<file path="src/rtl/wave_capture_if.sv">
// wave_capture_if: sample-stream input and display-RAM write port of wave_capture
//   new_sample_ready/new_sample_in  incoming sample strobe and signed sample
//   wave_display_idle               display has finished reading its half
//   write_address/enable/sample     display RAM write port
//   read_index                      RAM half owned by the display
interface wave_capture_if #(
    parameter int ADDR_WIDTH = 8
);
    logic                  new_sample_ready;
    logic [15:0]           new_sample_in;
    logic                  wave_display_idle;
    logic [ADDR_WIDTH:0]   write_address;
    logic                  write_enable;
    logic [7:0]            write_sample;
    logic                  read_index;

    modport master (
        output new_sample_ready, new_sample_in, wave_display_idle,
        input  write_address, write_enable, write_sample, read_index
    );

    modport slave (
        input  new_sample_ready, new_sample_in, wave_display_idle,
        output write_address, write_enable, write_sample, read_index
    );
endinterface

</file>
<file path="src/rtl/wave_capture.sv">
// wave_capture: zero-crossing triggered capture into a ping-pong display RAM
//   clk    system clock, rising edge
//   reset  asynchronous, active-low
//   bus    wave_capture_if.slave: sample stream in, RAM write port and read_index out
//   Optional feature macro: WAVE_CAPTURE_DECIMATE_EN (write one of every 2^DEC_SHIFT samples)
module wave_capture #(
    parameter int ADDR_WIDTH = 8,
    parameter int DEC_SHIFT  = 2
) (
    input  logic          clk,
    input  logic          reset,
    wave_capture_if.slave bus
);
    typedef enum logic [1:0] {ARMED, ACTIVE, WAIT} state_t;

    localparam logic [ADDR_WIDTH-1:0] LAST = '1;

    if (DEC_SHIFT < 1) begin : g_bad_dec
        $error("DEC_SHIFT must be at least 1");
    end

    state_t                state, state_n;
    logic [ADDR_WIDTH-1:0] index, index_n;
    logic [15:0]           prev_sample;
    logic                  read_index_n;
    logic                  write_n;
    logic                  trigger;
    logic                  take;

    assign trigger = prev_sample[15] & ~bus.new_sample_in[15];

`ifdef WAVE_CAPTURE_DECIMATE_EN
    logic [DEC_SHIFT-1:0] phase, phase_n;
    assign take = phase == '0;
`else
    assign take = 1'b1;
`endif

    always_comb begin
        state_n      = state;
        index_n      = index;
        read_index_n = bus.read_index;
        write_n      = 1'b0;
`ifdef WAVE_CAPTURE_DECIMATE_EN
        phase_n      = phase;
`endif
        case (state)
            ARMED: if (bus.new_sample_ready && trigger) begin
                state_n = ACTIVE;
                write_n = 1'b1;
                index_n = ADDR_WIDTH'(1);
`ifdef WAVE_CAPTURE_DECIMATE_EN
                // the trigger sample itself is phase 0, so the next one is phase 1
                phase_n = DEC_SHIFT'(1);
`endif
            end
            ACTIVE: if (bus.new_sample_ready) begin
`ifdef WAVE_CAPTURE_DECIMATE_EN
                phase_n = phase + 1'b1;
`endif
                if (take) begin
                    write_n = 1'b1;
                    index_n = index + 1'b1;
                    state_n = index == LAST ? WAIT : ACTIVE;
                end
            end
            default: if (bus.wave_display_idle) begin
                read_index_n = ~bus.read_index;
                state_n      = ARMED;
            end
        endcase
    end

    always_ff @(posedge clk or negedge reset) begin
        if (!reset) begin
            state             <= ARMED;
            index             <= '0;
            prev_sample       <= '0;
            bus.read_index    <= 1'b0;
            bus.write_enable  <= 1'b0;
            bus.write_address <= '0;
            bus.write_sample  <= '0;
`ifdef WAVE_CAPTURE_DECIMATE_EN
            phase             <= '0;
`endif
        end else begin
            state            <= state_n;
            index            <= index_n;
            bus.read_index   <= read_index_n;
            bus.write_enable <= write_n;
`ifdef WAVE_CAPTURE_DECIMATE_EN
            phase            <= phase_n;
`endif
            if (bus.new_sample_ready)
                prev_sample <= bus.new_sample_in;
            // the writing half is the one the display does not own
            if (write_n) begin
                bus.write_address <= {~bus.read_index, state == ARMED ? '0 : index};
                bus.write_sample  <= {~bus.new_sample_in[15], bus.new_sample_in[14:8]};
            end
        end
    end
endmodule

</file>
<file path="src/flat_wrapper.sv">
// flat-port wrapper written by rule: the top's interface ports become plain ports
module wave_capture_flat 
#(
    parameter int ADDR_WIDTH = 8,
    parameter int DEC_SHIFT  = 2
)
  (clk, reset, bus_new_sample_ready, bus_new_sample_in, bus_wave_display_idle, bus_write_address, bus_write_enable, bus_write_sample, bus_read_index);
  wave_capture_if #(.ADDR_WIDTH(ADDR_WIDTH)) bus_i ();
  input  logic clk;
  input  logic reset;
  input wire logic [$bits(bus_i.new_sample_ready)-1:0] bus_new_sample_ready;
  input wire logic [$bits(bus_i.new_sample_in)-1:0] bus_new_sample_in;
  input wire logic [$bits(bus_i.wave_display_idle)-1:0] bus_wave_display_idle;
  output wire logic [$bits(bus_i.write_address)-1:0] bus_write_address;
  output wire logic [$bits(bus_i.write_enable)-1:0] bus_write_enable;
  output wire logic [$bits(bus_i.write_sample)-1:0] bus_write_sample;
  output wire logic [$bits(bus_i.read_index)-1:0] bus_read_index;
  assign bus_i.new_sample_ready = bus_new_sample_ready;
  assign bus_i.new_sample_in = bus_new_sample_in;
  assign bus_i.wave_display_idle = bus_wave_display_idle;
  assign bus_write_address = bus_i.write_address;
  assign bus_write_enable = bus_i.write_enable;
  assign bus_write_sample = bus_i.write_sample;
  assign bus_read_index = bus_i.read_index;
  wave_capture #(.ADDR_WIDTH(ADDR_WIDTH), .DEC_SHIFT(DEC_SHIFT)) u_core (.clk(clk), .reset(reset), .bus(bus_i));
endmodule
</file>
<file path="config.mk">
export PLATFORM = ihp-sg13g2
export DESIGN_NAME = wave_capture_flat
export DESIGN_NICKNAME = d
export VERILOG_FILES = /design/src/rtl/wave_capture_if.sv /design/src/rtl/wave_capture.sv /design/src/flat_wrapper.sv
export SDC_FILE = /design/constraint.sdc
export NUM_CORES = 1
export LEC_CHECK = 0
export BUFFER_PORTS_ARGS = -buffer_cell sg13g2_buf_4
export CAP_MARGIN = 0
export CELL_PAD_IN_SITES_DETAIL_PLACEMENT = 1
export CELL_PAD_IN_SITES_GLOBAL_PLACEMENT = 1
export CORE_MARGIN = 22
export CORE_UTILIZATION = 42
export CTS_CLUSTER_DIAMETER = 40
export DETAILED_ROUTE_END_ITERATION = 8
export GPL_ROUTABILITY_DRIVEN = 0
export GPL_TIMING_DRIVEN = 0
export HOLD_SLACK_MARGIN = 0.08
export PLACE_DENSITY_LB_ADDON = 0.1
export SLEW_MARGIN = 10
export SYNTH_ARGS = -nofsm -noshare
export SYNTH_HDL_FRONTEND = slang
export SYNTH_SLANG_ARGS = --single-unit
</file>
<file path="constraint.sdc">
create_clock -name clk -period 1.5 [get_ports clk]
set_clock_uncertainty 0.15 [all_clocks]
set_input_delay 0.225 -clock clk [delete_from_list [all_inputs] [get_ports clk]]
set_output_delay 0.225 -clock clk [all_outputs]
set_load 0.05 [all_outputs]
</file>
<file path="ihp-sg13g2_excerpts/config.mk">
# From ihp-sg13g2/config.mk (excerpt)
# A value set with ?= is a default, which the design's own settings replace.
export DONT_USE_CELLS += \
sg13g2_lgcp_1 \
sg13g2_sighold \
sg13g2_slgcp_1 \
sg13g2_dfrbp_2
export IO_PLACER_V ?= Metal2
export IO_PLACER_H ?= Metal3
export MIN_ROUTING_LAYER    ?= Metal2
export MAX_ROUTING_LAYER    ?= Metal5
</file>
<file path="ihp-sg13g2_excerpts/tech.lef">
# From ihp-sg13g2/lef/sg13g2_tech.lef (excerpt)
LAYER Metal1
  TYPE ROUTING ;
  DIRECTION HORIZONTAL ;
  PITCH 0.42 ;
  WIDTH 0.16 ;
END Metal1
LAYER Metal2
  TYPE ROUTING ;
  DIRECTION VERTICAL ;
  PITCH 0.48 ;
  WIDTH 0.20 ;
END Metal2
LAYER Metal3
  TYPE ROUTING ;
  DIRECTION HORIZONTAL ;
  PITCH 0.42 ;
  WIDTH 0.20 ;
END Metal3
LAYER Metal4
  TYPE ROUTING ;
  DIRECTION VERTICAL ;
  PITCH 0.48 ;
  WIDTH 0.20 ;
END Metal4
LAYER Metal5
  TYPE ROUTING ;
  DIRECTION HORIZONTAL ;
  PITCH 0.42 ;
  WIDTH 0.20 ;
END Metal5
# From ihp-sg13g2/lef/sg13g2_stdcell.lef (excerpt)
SITE CoreSite
  CLASS CORE ;
  SIZE 0.48 BY 3.78 ;
END CoreSite
</file>
<file path="ihp-sg13g2_excerpts/setRC.tcl">
# From ihp-sg13g2/setRC.tcl (excerpt)
# kohm/um and pF/um, for estimates until the routed wires are extracted.
set_layer_rc -layer Metal2 -resistance 2.53519E-03 -capacitance 1.69121E-04
set_layer_rc -layer Metal3 -resistance 1.54329E-03 -capacitance 1.82832E-04
set_layer_rc -layer Metal4 -resistance 6.31424E-04 -capacitance 1.66454E-04
set_layer_rc -layer Metal5 -resistance 6.84051E-04 -capacitance 8.57431E-05
set_wire_rc -signal -resistance 2.07259E-03 -capacitance 1.73072E-04
set_wire_rc -clock -resistance 2.48603E-03 -capacitance 1.44812E-04
</file>
<file path="ihp-sg13g2_excerpts/cells.lib">
/* Excerpt of the cell library that the flow read, with its values unchanged. Cells: for some kinds
   of gate, the type with the most instances after synthesis (run 1). Some cells of the worst setup
   path after layout (run 1) are included. Some of that path's arcs have their delay table, with
   only the index points near the path's slews and loads. Where several tables fit an arc's edges,
   the slowest sets its delay; tables that set no delay on this path are left out. The other tables
   are samples, cut to their first index points. Other cells, attributes and tables are omitted. */
/* ihp-sg13g2/lib/sg13g2_stdcell_typ_1p20V_25C.lib */
library (sg13g2_stdcell_typ_1p20V_25C) {
  delay_model : table_lookup;
  capacitive_load_unit (1,pf);
  leakage_power_unit : "1pW";
  time_unit : "1ns";
  voltage_unit : "1V";
  nom_temperature : 25;
  nom_voltage : 1.2;
  operating_conditions (sg13g2_stdcell_typ_1p20V_25C) {
    process : 1;
    temperature : 25;
    voltage : 1.2;
  }
  lu_table_template (TIMING_DELAY_7x7ds1) {
    variable_1 : input_net_transition;
    variable_2 : total_output_net_capacitance;
  }
  power_lut_template (passive_POWER_7x1ds1) {
    variable_1 : input_transition_time;
  }
  cell (sg13g2_a21o_1) {
    area : 12.7008;
    pin (X) {
      direction : "output";
      function : "((A1*A2)+B1)";
      timing () {
        related_pin : "B1";
        timing_sense : positive_unate;
        timing_type : combinational;
        when : "(A1 * !A2)";
        cell_fall (TIMING_DELAY_7x7ds1) {
          index_1 ("0.0186, 0.0966");
          index_2 ("0.001, 0.0234");
          values ( \
            "0.0901402, 0.154753", \
            "0.12255, 0.187535" \
          );
        }
      }
    }
    pin (A1) {
      direction : "input";
      capacitance : 0.00271758;
    }
    pin (A2) {
      direction : "input";
      capacitance : 0.00280734;
    }
    pin (B1) {
      direction : "input";
      capacitance : 0.00263163;
    }
  }
  cell (sg13g2_a22oi_1) {
    area : 10.8486;
    cell_leakage_power : 138.865;
    pin (Y) {
      direction : "output";
      function : "!((A1*A2)+(B1*B2))";
    }
    pin (A1) {
      direction : "input";
      capacitance : 0.00310361;
    }
    pin (A2) {
      direction : "input";
      capacitance : 0.00309569;
    }
    pin (B1) {
      direction : "input";
      capacitance : 0.00303787;
    }
    pin (B2) {
      direction : "input";
      capacitance : 0.00301539;
    }
  }
  cell (sg13g2_buf_4) {
    area : 14.5152;
    pin (X) {
      direction : "output";
      function : "A";
      timing () {
        related_pin : "A";
        timing_sense : positive_unate;
        timing_type : combinational;
        cell_fall (TIMING_DELAY_7x7ds1) {
          index_1 ("0.0186, 0.0966, 0.174");
          index_2 ("0.001, 0.0936, 0.156");
          values ( \
            "0.0624446, 0.126646, 0.162059", \
            "0.0998451, 0.165055, 0.200625", \
            "0.124525, 0.191821, 0.227359" \
          );
        }
      }
    }
    pin (A) {
      direction : "input";
      capacitance : 0.00370215;
    }
  }
  cell (sg13g2_dfrbpq_1) {
    area : 48.9888;
    cell_leakage_power : 510.516;
    pin (Q) {
      direction : "output";
      function : "IQ";
      timing () {
        related_pin : "CLK";
        timing_sense : non_unate;
        timing_type : rising_edge;
        cell_fall (TIMING_DELAY_7x7ds1) {
          index_1 ("0.0186, 0.0966");
          index_2 ("0.001, 0.0234");
          values ( \
            "0.154285, 0.209118", \
            "0.191894, 0.246853" \
          );
        }
      }
    }
    pin (CLK) {
      direction : "input";
      capacitance : 0.00276968;
      internal_power () {
        rise_power (passive_POWER_7x1ds1) {
          index_1 ("0.0186, 0.0966, 0.174");
          values ( \
            "0.0110468, 0.0106605, 0.0106869" \
          );
        }
      }
    }
    pin (D) {
      direction : "input";
      capacitance : 0.00141962;
    }
    pin (RESET_B) {
      direction : "input";
      capacitance : 0.00508666;
    }
    ff (IQ,IQN) {
      clear : "RESET_B'";
      clocked_on : "CLK";
      next_state : "D";
    }
  }
  cell (sg13g2_inv_1) {
    area : 5.4432;
    cell_leakage_power : 63.0032;
    pin (Y) {
      direction : "output";
      function : "!(A)";
    }
    pin (A) {
      direction : "input";
      capacitance : 0.00286745;
    }
  }
  cell (sg13g2_inv_2) {
    area : 7.2576;
    pin (Y) {
      direction : "output";
      function : "!(A)";
      timing () {
        related_pin : "A";
        timing_sense : negative_unate;
        timing_type : combinational;
        cell_rise (TIMING_DELAY_7x7ds1) {
          index_1 ("0.0186, 0.0966");
          index_2 ("0.001, 0.0468, 0.078");
          values ( \
            "0.0178818, 0.0843021, 0.127549", \
            "0.0336635, 0.126716, 0.171697" \
          );
        }
      }
    }
    pin (A) {
      direction : "input";
      capacitance : 0.00567488;
    }
  }
  cell (sg13g2_mux2_1) {
    area : 18.144;
    cell_leakage_power : 246.339;
    pin (X) {
      direction : "output";
      function : "(!S*A0)+(S*A1)";
    }
    pin (A0) {
      direction : "input";
      capacitance : 0.00278055;
    }
    pin (A1) {
      direction : "input";
      capacitance : 0.00288461;
    }
    pin (S) {
      direction : "input";
      capacitance : 0.00505031;
    }
  }
  cell (sg13g2_o21ai_1) {
    area : 9.072;
    cell_leakage_power : 126.64;
    pin (Y) {
      direction : "output";
      function : "!((A1+A2)*B1)";
    }
    pin (A1) {
      direction : "input";
      capacitance : 0.00337155;
    }
    pin (A2) {
      direction : "input";
      capacitance : 0.0033406;
    }
    pin (B1) {
      direction : "input";
      capacitance : 0.00320963;
    }
  }
}
</file>
# --- The excerpt's cells in the synthesized netlist (run 1) ---
synth_cells_by_type:
  columns: ["cell_type", "count", "total_area_um2"]
  rows:
  - ["dfrbpq_1", 30, 1469.7]
  - ["inv_1", 12, 65.3]
  - ["mux2_1", 9, 163.3]
  - ["a22oi_1", 9, 97.6]
  - ["o21ai_1", 8, 72.6]
  - ["a21o_1", 2, 25.4]
  - ["buf_4", 1, 14.5]
  - ["inv_2", 1, 7.3]
  - ["other types (20)", 39, 415.5]
  - ["total", 111, 2331.2]

# --- Slew, load and delay along the final worst setup path (run 1) ---
# Extracted parasitics: loads include the wires, and delays are computed at the effective capacitance, not at the whole load.
layout_path_start:
  path_type: "reg2reg"
  launch_clk_at_ns: 0.2162
layout_path_arcs:
  columns: ["cell_type", "arc", "edges", "wire_delay_in_ns", "input_slew_ns", "fanout", "load_cap_pF", "cell_delay_ns"]
  rows:
  - ["dfrbpq_1", "CLK -> Q", "rise -> fall", 0.0000, 0.0358, 4, 0.0138, 0.1937]
  - ["nand2b_2", "A_N -> Y", "fall -> fall", 0.0001, 0.0504, 5, 0.0204, 0.1437]
  - ["a21o_1", "B1 -> X", "fall -> fall", 0.0002, 0.0729, 1, 0.0044, 0.1225]
  - ["buf_4", "A -> X", "fall -> fall", 0.0000, 0.0314, 5, 0.0289, 0.0878]
  - ["inv_2", "A -> Y", "fall -> rise", 0.0004, 0.0358, 2, 0.0131, 0.0405]
  - ["buf_8", "A -> X", "rise -> rise", 0.0000, 0.0357, 3, 0.0145, 0.0694]
  - ["buf_1", "A -> X", "rise -> rise", 0.0002, 0.0214, 8, 0.0502, 0.1908]
  - ["nand3b_1", "B -> Y", "rise -> fall", 0.0001, 0.2091, 1, 0.0050, 0.1332]
  - ["a21oi_1", "A2 -> Y", "fall -> rise", 0.0000, 0.0881, 1, 0.0029, 0.0918]
layout_path_end:
  arrival_time_ns: 1.2908
  t_required_ns: 1.4402
  setup_slack_ns: 0.1494

==> impl_metrics.toml, run 1 <==
[worst_setup_path]
path_buf_inv = 4
cpMaxStageDelayCell = "dfrbpq_1"
rrSetupSlack_ns = 0.15
worst_setup_path_start_kind = "flop"
crit_type = "flop to flop"
critPathTopFamily = "buffers and inverters"
path_max_fanout = 8
crit_arrival_ns = 1.29
slowest_delay_ns = 0.19
worstPathCellList = "nand2b_2 > a21o_1 > buf_4 > inv_2 > buf_8 > buf_1 > nand3b_1 > a21oi_1"
endpoint_kind = "flop"
cp_data_required_time_ns = 1.44

[clocking]
clk_pin_slew_ns = 0.04
h-tree-depth = 3
root_buffer = "buf_4"
cts_buffers = 9
cts_buffer_depth = 2
cts_resized = 0
clk_latency_ns = 0.22
cts.sinks = 30
cts_tree = "built"

[floorplanning]
initial_core_util_pct = 43.6
die_h_um = 119
io_pins = 39
die_w_um = 119
die_area_um2 = 14000
taps = 0
core_um2 = 5340
rows = 19

[logic_synthesis]
postSynthCellCount = 111
post-synth-top-count-cell = "dfrbpq_1"
synth-seq-cells = 30
yosysTopAreaCellShare_pct = 63.0
synthFlopType = "dfrbpq_1"
synth_common_cells = "dfrbpq_1 (30), inv_1 (12), a22oi_1 (9), mux2_1 (9), o21ai_1 (8)"
synthTopCellsByArea = "dfrbpq_1 (63%), mux2_1 (7.0%), a22oi_1 (4.2%)"
yosysSeqAreaShare_pct = 63.0
synth_warnings = 1
avgSynthCellArea_um2 = 21.0
yosysUniqueCellTypes = 28
syn_nets = 131
synth_area_um2 = 2330
synth_top_area_cell = "dfrbpq_1"

[global_routing]
grt_pass1_wl_um = 7600
grt_usage_pct = 5.18
grt_antenna_before_repair = 0
overflow = 0
grt_max_degree = 9
grt_pass1_vias = 1108

[layout]
drive_above_1_share_pct = 27.5
diodes = 0
nets = 191
area_growth_pct = 34.6
design_area_um2 = 3140
n_fill_cell = 327
regArea_um2 = 1470
multi_input_area_um2 = 719

[detailed_routing]
post_drt_wl_per_cell_um = 28.2
drtPass1Iterations = 2
drtIter0Drc = 22
viasPerCell = 5.83
drc = 0
drt-metal2-wl_um = 2880
metal4_length_um = 10
wl_metal3_um = 1920
dr_total_vias = 997
ant_nets = 0
finalWirelength_um = 4810

[sta]
fin_crit_ns = 1.35
tightest_slew_ns = 0.441
max_freq_ghz = 0.740
finalCritPeriodShare_pct = 90.0
drv_fanout = 0
rsz0062_at_grt = "no"
setup_viol = 0
final_max_slew_viol_count = 0
max-slew-margin-rel_pct = 82.4
hold_ws_ns = 0.143
finalSetupTns_ns = 0
hold_violations = 0

[power]
power_leakage_nw = 148
peakVddDrop_uv = 3780
powerDensity_nw_per_um2 = 757
power_mw = 2.37

[place]
port_buffers = 30
place_area_um2 = 2830
hpwlAfterDp_um = 3480

[outcome]
status = "finished, final reports clean"

[worst_hold_path]
worstHoldPathType = "flop to flop"

[job]
drv_cap = 0
## sequential cells by signal, summed over array words and instances (netlist names)
register / cells
u_core.bus.write_enable: 1
u_core.bus.write_address: 9
u_core.bus.read_index: 1
u_core.bus.write_sample: 8
u_core.index: 8
u_core.prev_sample: 1
u_core.state: 2
## placed cells by master, fill, tap and decap left out
cell type      count
buf_4             40
dfrbpq_1          30
inv_1             14
dlygate4sd3_1     10
a22oi_1            9
mux2_1             9
buf_1              9
o21ai_1            8
a21oi_1            6
nand2_1            5
or3_1              4
nand2b_1           3
a21o_1             2
buf_8              2
nand3_1            2
or2_1              2
nor3_1             2
nor2_1             2
nand2b_2           1
inv_2              1
buf_2              1
nor2_2             1
and4_2             1
nor2b_1            1
and2_1             1
nand4_1            1
and3_1             1
nand3b_1           1
xnor2_1            1
nor4_1             1
## power by group
group | switching [mW] | internal (mW)
combinational | 0.300 | 0.227
clock | 0.200 | 0.223
sequential | 0.104 | 1.32
total | 0.604 | 1.77
## worst min-delay path, stage by stage, from the launching register on
cell	delay (ns)
dfrbpq_1	0.18
nand2_1	0.04
o21ai_1	0.04
## per-layer routing
metal | share of wire, % | vias up | global-route usage (%)
Metal3 | 40 | 2 | 7.26
Metal1 | - | 532 | -
Metal2 | 60 | 463 | 14.4
Metal4 | 0.21 | 0 | 0
Metal5 | 0 | - | 0
## final timing paths
kind                                       startpoint                          end  cells after the start
max                                   u_core.state[1]              u_core.index[1]                      8
min                        u_core.bus.write_sample[7]   u_core.bus.write_sample[7]                      2
max reg2reg                           u_core.state[1]              u_core.index[1]                      8
min reg2reg                u_core.bus.write_sample[7]   u_core.bus.write_sample[7]                      2
max in group asynchronous                       reset  u_core.bus.write_address[0]                      4
min in group asynchronous                       reset              u_core.index[4]                      2
## cell type report
cell class	count	share of cell area (%)
plain buffers	4	2.26
clock buffers	9	4.16
multi-input cells	64	22.9
flip-flops and latches	30	46.8
clock inverters	2	0.347
repair buffers	49	21.2
inverters	13	2.31
## stage by stage
step,setup WS [ns],cells,utilization (%)
finish,0.149,171,58.7
detailed placement,0.0758,150,53.0
CTS,0.146,171,58.7
floorplan,0.397,111,-
global placement,0.256,141,51.8
global route,0.0450,171,58.7
## logic make-up (layout without fill, tap and decap cells)
kind of cell | Yosys count | after routing | synth area share (%)
DFF | 30 | 30 | 63.0
muxes | 9 | 9 | 7.00
AOI/OAI and AO/OA | 25 | 25 | 10.7
and+or+nand+nor | 29 | 29 | 12.5
xor gates and xnor gates | 1 | 1 | 0.623
buffers and inverters | 17 | 77 | 6.15
## what timing repair did
| action | in CTS | in global routing |
|---|---|---|
| endpoints found under the setup margin | 0 | 0 |
| setup buffers | 0 | 0 |
| hold endpoints to repair | 11 | 0 |
| hold buffers | 10 | 0 |
Note: power is estimated with default switching activity, not from simulation.
==> run 2, diff against run 1 <==
- BUFFER_PORTS_ARGS: -buffer_cell sg13g2_buf_4 -> unset
- CORE_UTILIZATION: 42 -> 48
- DONT_BUFFER_PORTS: unset -> 1
- SETUP_SLACK_MARGIN: unset -> 0.5
==> run 2 against run 1 <==
Net effect: combinational power fell by 44%; wire length rose by 0.77%; critical path type unchanged; final area fell by 1.8%; sequential cell count did not move; first-iteration DRC count rose by 82%; highest routed layer unchanged; the flow now finishes with violations (hold timing); via count fell by 1.1%; largest cell class unchanged; clock-buffer cell count rose by 4.
==> impl_metrics.toml, run 2 (synthesis gave the netlist of run 1 again) <==
[detailed_routing]
viasPerCell = 6.09
post_drt_wl_per_cell_um = 29.9
finalWirelength_um = 4850
ant_nets = 0
drtIter0Drc = 40
drtPass1Iterations = 4
dr_total_vias = 986
drc = 0

[worst_setup_path]
path_max_fanout = 8
ff2ff_path_depth = 7
cp_data_required_time_ns = 1.45
slowest_delay_ns = 0.18
critPathTopFamily = "simple AND/OR/NAND/NOR gates"
crit_type = "flop to flop"
crit_arrival_ns = 1.06
rrSetupSlack_ns = 0.39
timing.rr.end = "u_core.index[5]"
cp.depth = 7
path_buf_inv = 3
endpoint_kind = "flop"
cp_common_cell = "buf_16"
worst_setup_path_start_kind = "flop"
worstPathCellList = "nand2b_2 > a21o_1 > buf_8 > buf_16 > buf_16 > or3_1 > a21oi_2"
r2r-start = "u_core.state[1]"
endpoint = "u_core.index[5]"
startpoint = "u_core.state[1]"
cpMaxStageDelayCell = "dfrbpq_2"

[layout]
reg.largest.list = "u_core.bus.write_address: 9 flops, u_core.bus.write_sample: 8 flops, u_core.index: 8 flops"
area_growth_pct = 32.1
drive_above_1_share_pct = 22.8
layout_commonest_cell = "dfrbpq_1"
n_fill_cell = 264
diodes = 0
nets = 178
layout_common_cells = "dfrbpq_1 (24), buf_1 (20), inv_1 (13), dlygate4sd3_1 (10)"
regMostFlops = "u_core.bus.write_address"
largest_reg_flops = 9

[floorplanning]
core_um2 = 4740
taps = 0
die_h_um = 114
die_w_um = 114
initial_core_util_pct = 49.2
die_area_um2 = 12900
rows = 18
io_pins = 39

[clocking]
cts_buffers = 9
clk_latency_ns = 0.22
clk_pin_slew_ns = 0.04
cts_tree = "built"
cts.sinks = 30
cts_buffer_depth = 2
root_buffer = "buf_4"
postCtsHoldBufs = 10
h-tree-depth = 3

[outcome]
violations = "hold timing"
status = "complete, but fails checks"

[global_routing]
overflow = 0
grt_pass1_vias = 1043
grt_pass1_wl_um = 7330
grt_antenna_before_repair = 0
grt_usage_pct = 5.58
grt_max_degree = 31

[sta]
tightest_slew_ns = 0.266
setup_viol = 0
fin_crit_ns = 1.11
finalSetupTns_ns = 0
hold_violations = 30
drv_fanout = 0
final_max_slew_viol_count = 0
rsz0062_at_grt = "yes"
finalCritPeriodShare_pct = 73.9
max_freq_ghz = 0.902
hold_ws_ns = -0.0482
max-slew-margin-rel_pct = 89.4

[power]
powerDensity_nw_per_um2 = 763
peakVddDrop_uv = 3890
power_leakage_nw = 115

[place]
port_buffers = 0
hpwlAfterDp_um = 3020

[job]
drv_cap = 0

[worst_hold_path]
worstHoldPathType = "input port to asynchronous set/reset pin"
run 2: metal layers:
layer	track usage (%)	part of all wire, %	vias up	wire length [µm]
Metal5	0	0	-	0
Metal4	0.154	1.4	0	66
Metal3	7.92	40	12	1930
Metal2	15.3	59	467	2860
Metal1	-	-	507	-
run 2: worst reg2reg max path, delay by kind of cell (launching register included):
family | cells | stage delay [ns]
DFF | 1 | 0.18
and+or+nand+nor | 2 | 0.24
buffers and inverters | 3 | 0.24
AOI/OAI and AO/OA | 2 | 0.18
run 2: layout make-up:
type | count | area, µm² | share of cell area (%)
Buffer | 4 | 116 | 3.77
Multi-Input combinational cell | 64 | 742 | 24.1
Clock buffer | 13 | 160 | 5.18
Clock inverter | 2 | 10.9 | 0.353
Inverter | 13 | 78.0 | 2.53
Sequential cell | 30 | 1480 | 48.1
Timing Repair Buffer | 36 | 494 | 16.0
run 2: worst min path at each step:
stage                     slack [ns]                   from               to  cells past startpoint
final                          -0.05                  reset  u_core.index[7]                      0
after global routing           -0.07                  reset  u_core.index[7]                      0
after floorplan                 0.14        u_core.index[0]  u_core.index[0]                      1
after CTS                      -0.05                  reset  u_core.index[7]                      0
after detailed placement        0.16  bus_wave_display_idle  u_core.state[1]                      1
after global placement          0.15  bus_wave_display_idle  u_core.state[1]                      1
run 2: what timing repair did:
item | 4_1_cts | 5_1_grt
hold endpoints to repair | 42 | 30
pin swaps | 8 | 4
cloned | 0 | 0
endpoints found under the setup margin | 27 | 27
resized for setup | 19 | 6
setup buffers | 16 | 6
run 2: power by group:
group / switching [mW] / total (mW) / internal, mW
registers: 0.273 / 1.60 / 1.33
clock network: 0.196 / 0.449 / 0.253
logic: 0.128 / 0.298 / 0.171
run 2: through the flow:
stage	power [mW]	cell area, µm²	setup WS, ns	instances	utilization [%]
finish	2.35	3080	0.392	162	65.1
global placement	1.80	2400	0.301	111	50.6
CTS	2.34	3020	0.389	156	63.8
floorplan	1.74	2400	0.423	111	-
global route	2.45	3080	0.329	162	65.1
detailed placement	1.82	2430	0.153	115	51.2
==> run 3, diff against run 2 <==
- CORE_UTILIZATION: 48 -> 43
- clock period: 1.5 -> 0.9 ns (I/O delays scaled with it)
==> run 3 against run 2 <==
Net effect: the flow finishes with violations (hold timing, setup timing); worst setup slack got worse by 0.62 ns; sequential power rose by 71%; fmax fell by 1.4%; via count fell by 3.5%; non-clock buffer count fell by 7; global-route usage fell by 0.64 points; register-to-register slack got worse by 0.62 ns; cell count fell by 4.9%; clock-buffer cell count fell by 1; critical path depth rose by 1; sequential cell count did not move.
==> impl_metrics.toml, run 3 (synthesis gave the netlist of run 1 again) <==
[outcome]
status = "complete, but fails checks"
violations = "hold timing, setup timing"

[detailed_routing]
post_drt_wl_per_cell_um = 30.9
finalWirelength_um = 4750
top_layer = "Metal4"
dr_total_vias = 951
viasPerCell = 6.18
drtIter0Drc = 42
wl_metal3_um = 2030
drc = 0
drt-metal2-wl_um = 2690
metal4_length_um = 28
drtPass1Iterations = 3
ant_nets = 0

[floorplanning]
taps = 0
die_area_um2 = 13800
initial_core_util_pct = 44.2
die_h_um = 118
rows = 19
io_pins = 39
die_w_um = 118
core_um2 = 5270

[layout]
drive_above_1_share_pct = 41.6
area_growth_pct = 32.5
layout_commonest_cell = "dfrbpq_2"
nets = 171
design_area_um2 = 3090
reg.largest.list = "u_core.bus.write_address: 9 flops, u_core.bus.write_sample: 8 flops, u_core.index: 8 flops"
regMostFlops = "u_core.bus.write_address"
n_fill_cell = 314
largest_reg_flops = 9
layout_common_cells = "dfrbpq_2 (26), buf_1 (18), inv_1 (13)"
diodes = 0

[power]
peakVddDrop_uv = 15500
power_leakage_nw = 149
powerDensity_nw_per_um2 = 1280

[sta]
finalCritPeriodShare_pct = 125
drv_fanout = 0
max-slew-margin-rel_pct = 92.5
rsz0062_at_grt = "yes"
hold_violations = 42
setup_viol = 28
final_max_slew_viol_count = 0
hold_ws_ns = -0.167
max_freq_ghz = 0.889
tightest_slew_ns = 0.189
fin_crit_ns = 1.12
finalSetupTns_ns = -5.23
fin_ws_ns = -0.225

[global_routing]
grt_pass1_wl_um = 7090
overflow = 0
grt_pass1_vias = 986
grt_antenna_before_repair = 0
grt_usage_pct = 4.94
grt_max_degree = 31

[clocking]
cts_tree = "built"
cts_buffer_depth = 2
h-tree-depth = 3
cts.sinks = 30
clk_pin_slew_ns = 0.04
cts_buffers = 9
root_buffer = "buf_4"
clk_latency_ns = 0.22

[worst_setup_path]
cp_data_required_time_ns = 0.85
path_max_fanout = 8
crit_arrival_ns = 1.08
cpMaxStageDelayCell = "dfrbpq_2"
slowest_delay_ns = 0.19
endpoint_kind = "flop"
worstPathCellList = "nand2b_2 > a21o_1 > buf_8 > buf_8 > buf_16 > buf_16 > a22oi_1 > inv_1"
worst_setup_path_start_kind = "flop"
crit_type = "flop to flop"

[worst_hold_path]
worstHoldPathType = "input port to flop"

[job]
drv_cap = 0

[place]
place_area_um2 = 2490
port_buffers = 0
hpwlAfterDp_um = 2930
-- run 3: layout make-up --
class	instances	area (µm²)	area share (%)
plain buffers	4	160	5.17
clock buffers	12	152	4.94
clock inverters	2	10.9	0.353
inverters	13	85.3	2.76
multi-input cells	64	753	24.4
flip-flops and latches	30	1520	49.1
repair buffers	29	410	13.3
-- run 3: timing repair --
action / CTS / global route
pin swaps: 9 / 3
endpoints found under the hold margin: 42 / 42
setup buffers: 18 / 7
endpoints found under the setup margin: 49 / 49
gates resized for setup: 24 / 8
-- run 3: critical path: cells and delay by family, from the launching register on --
family                 cells  cell delay, ns
DFF                        1            0.19
buffers and inverters      5            0.36
AOI/OAI and AO/OA          2            0.20
and+or+nand+nor            1            0.10
-- run 3: worst paths after layout --
path,startpoint,endpoint,slack [ns],cells after the start
worst min-delay path,bus_wave_display_idle,u_core.state[1],-0.17,1
worst min register to register,u_core.index[3],u_core.index[3],0.18,2
max in group asynchronous,reset,u_core.index[3],0.70,0
worst max-delay path,u_core.state[1],u_core.bus.write_address[2],-0.22,8
worst max register to register,u_core.state[1],u_core.bus.write_address[2],-0.22,8
min in group asynchronous,reset,u_core.index[7],-0.14,0
-- run 3: report_power, final --
group	switching (mW)	total, mW	internal (mW)
Combinational	0.195	0.474	0.279
Sequential	0.466	2.73	2.26
Clock	0.344	0.754	0.409
Total	1.01	3.96	2.95
-- run 3: through the flow --
step	cells	setup slack (ns)	power, mW	hold WS, ns	utilization [%]
floorplan	111	-0.163	2.96	0.0588	-
global placement	111	-0.307	3.06	0.0643	46.6
detailed placement	115	-0.465	3.08	0.0634	47.2
CTS	147	-0.219	3.94	-0.174	56.6
global route	154	-0.288	4.12	-0.199	58.5
finish	154	-0.225	3.96	-0.167	58.5
-- run 3: layer usage --
layer / track usage [%] / up-vias
Metal1: - / 490
Metal2: 12.9 / 459
Metal3: 7.55 / 2
Metal5: 0 / -
Metal4: 0 / 0
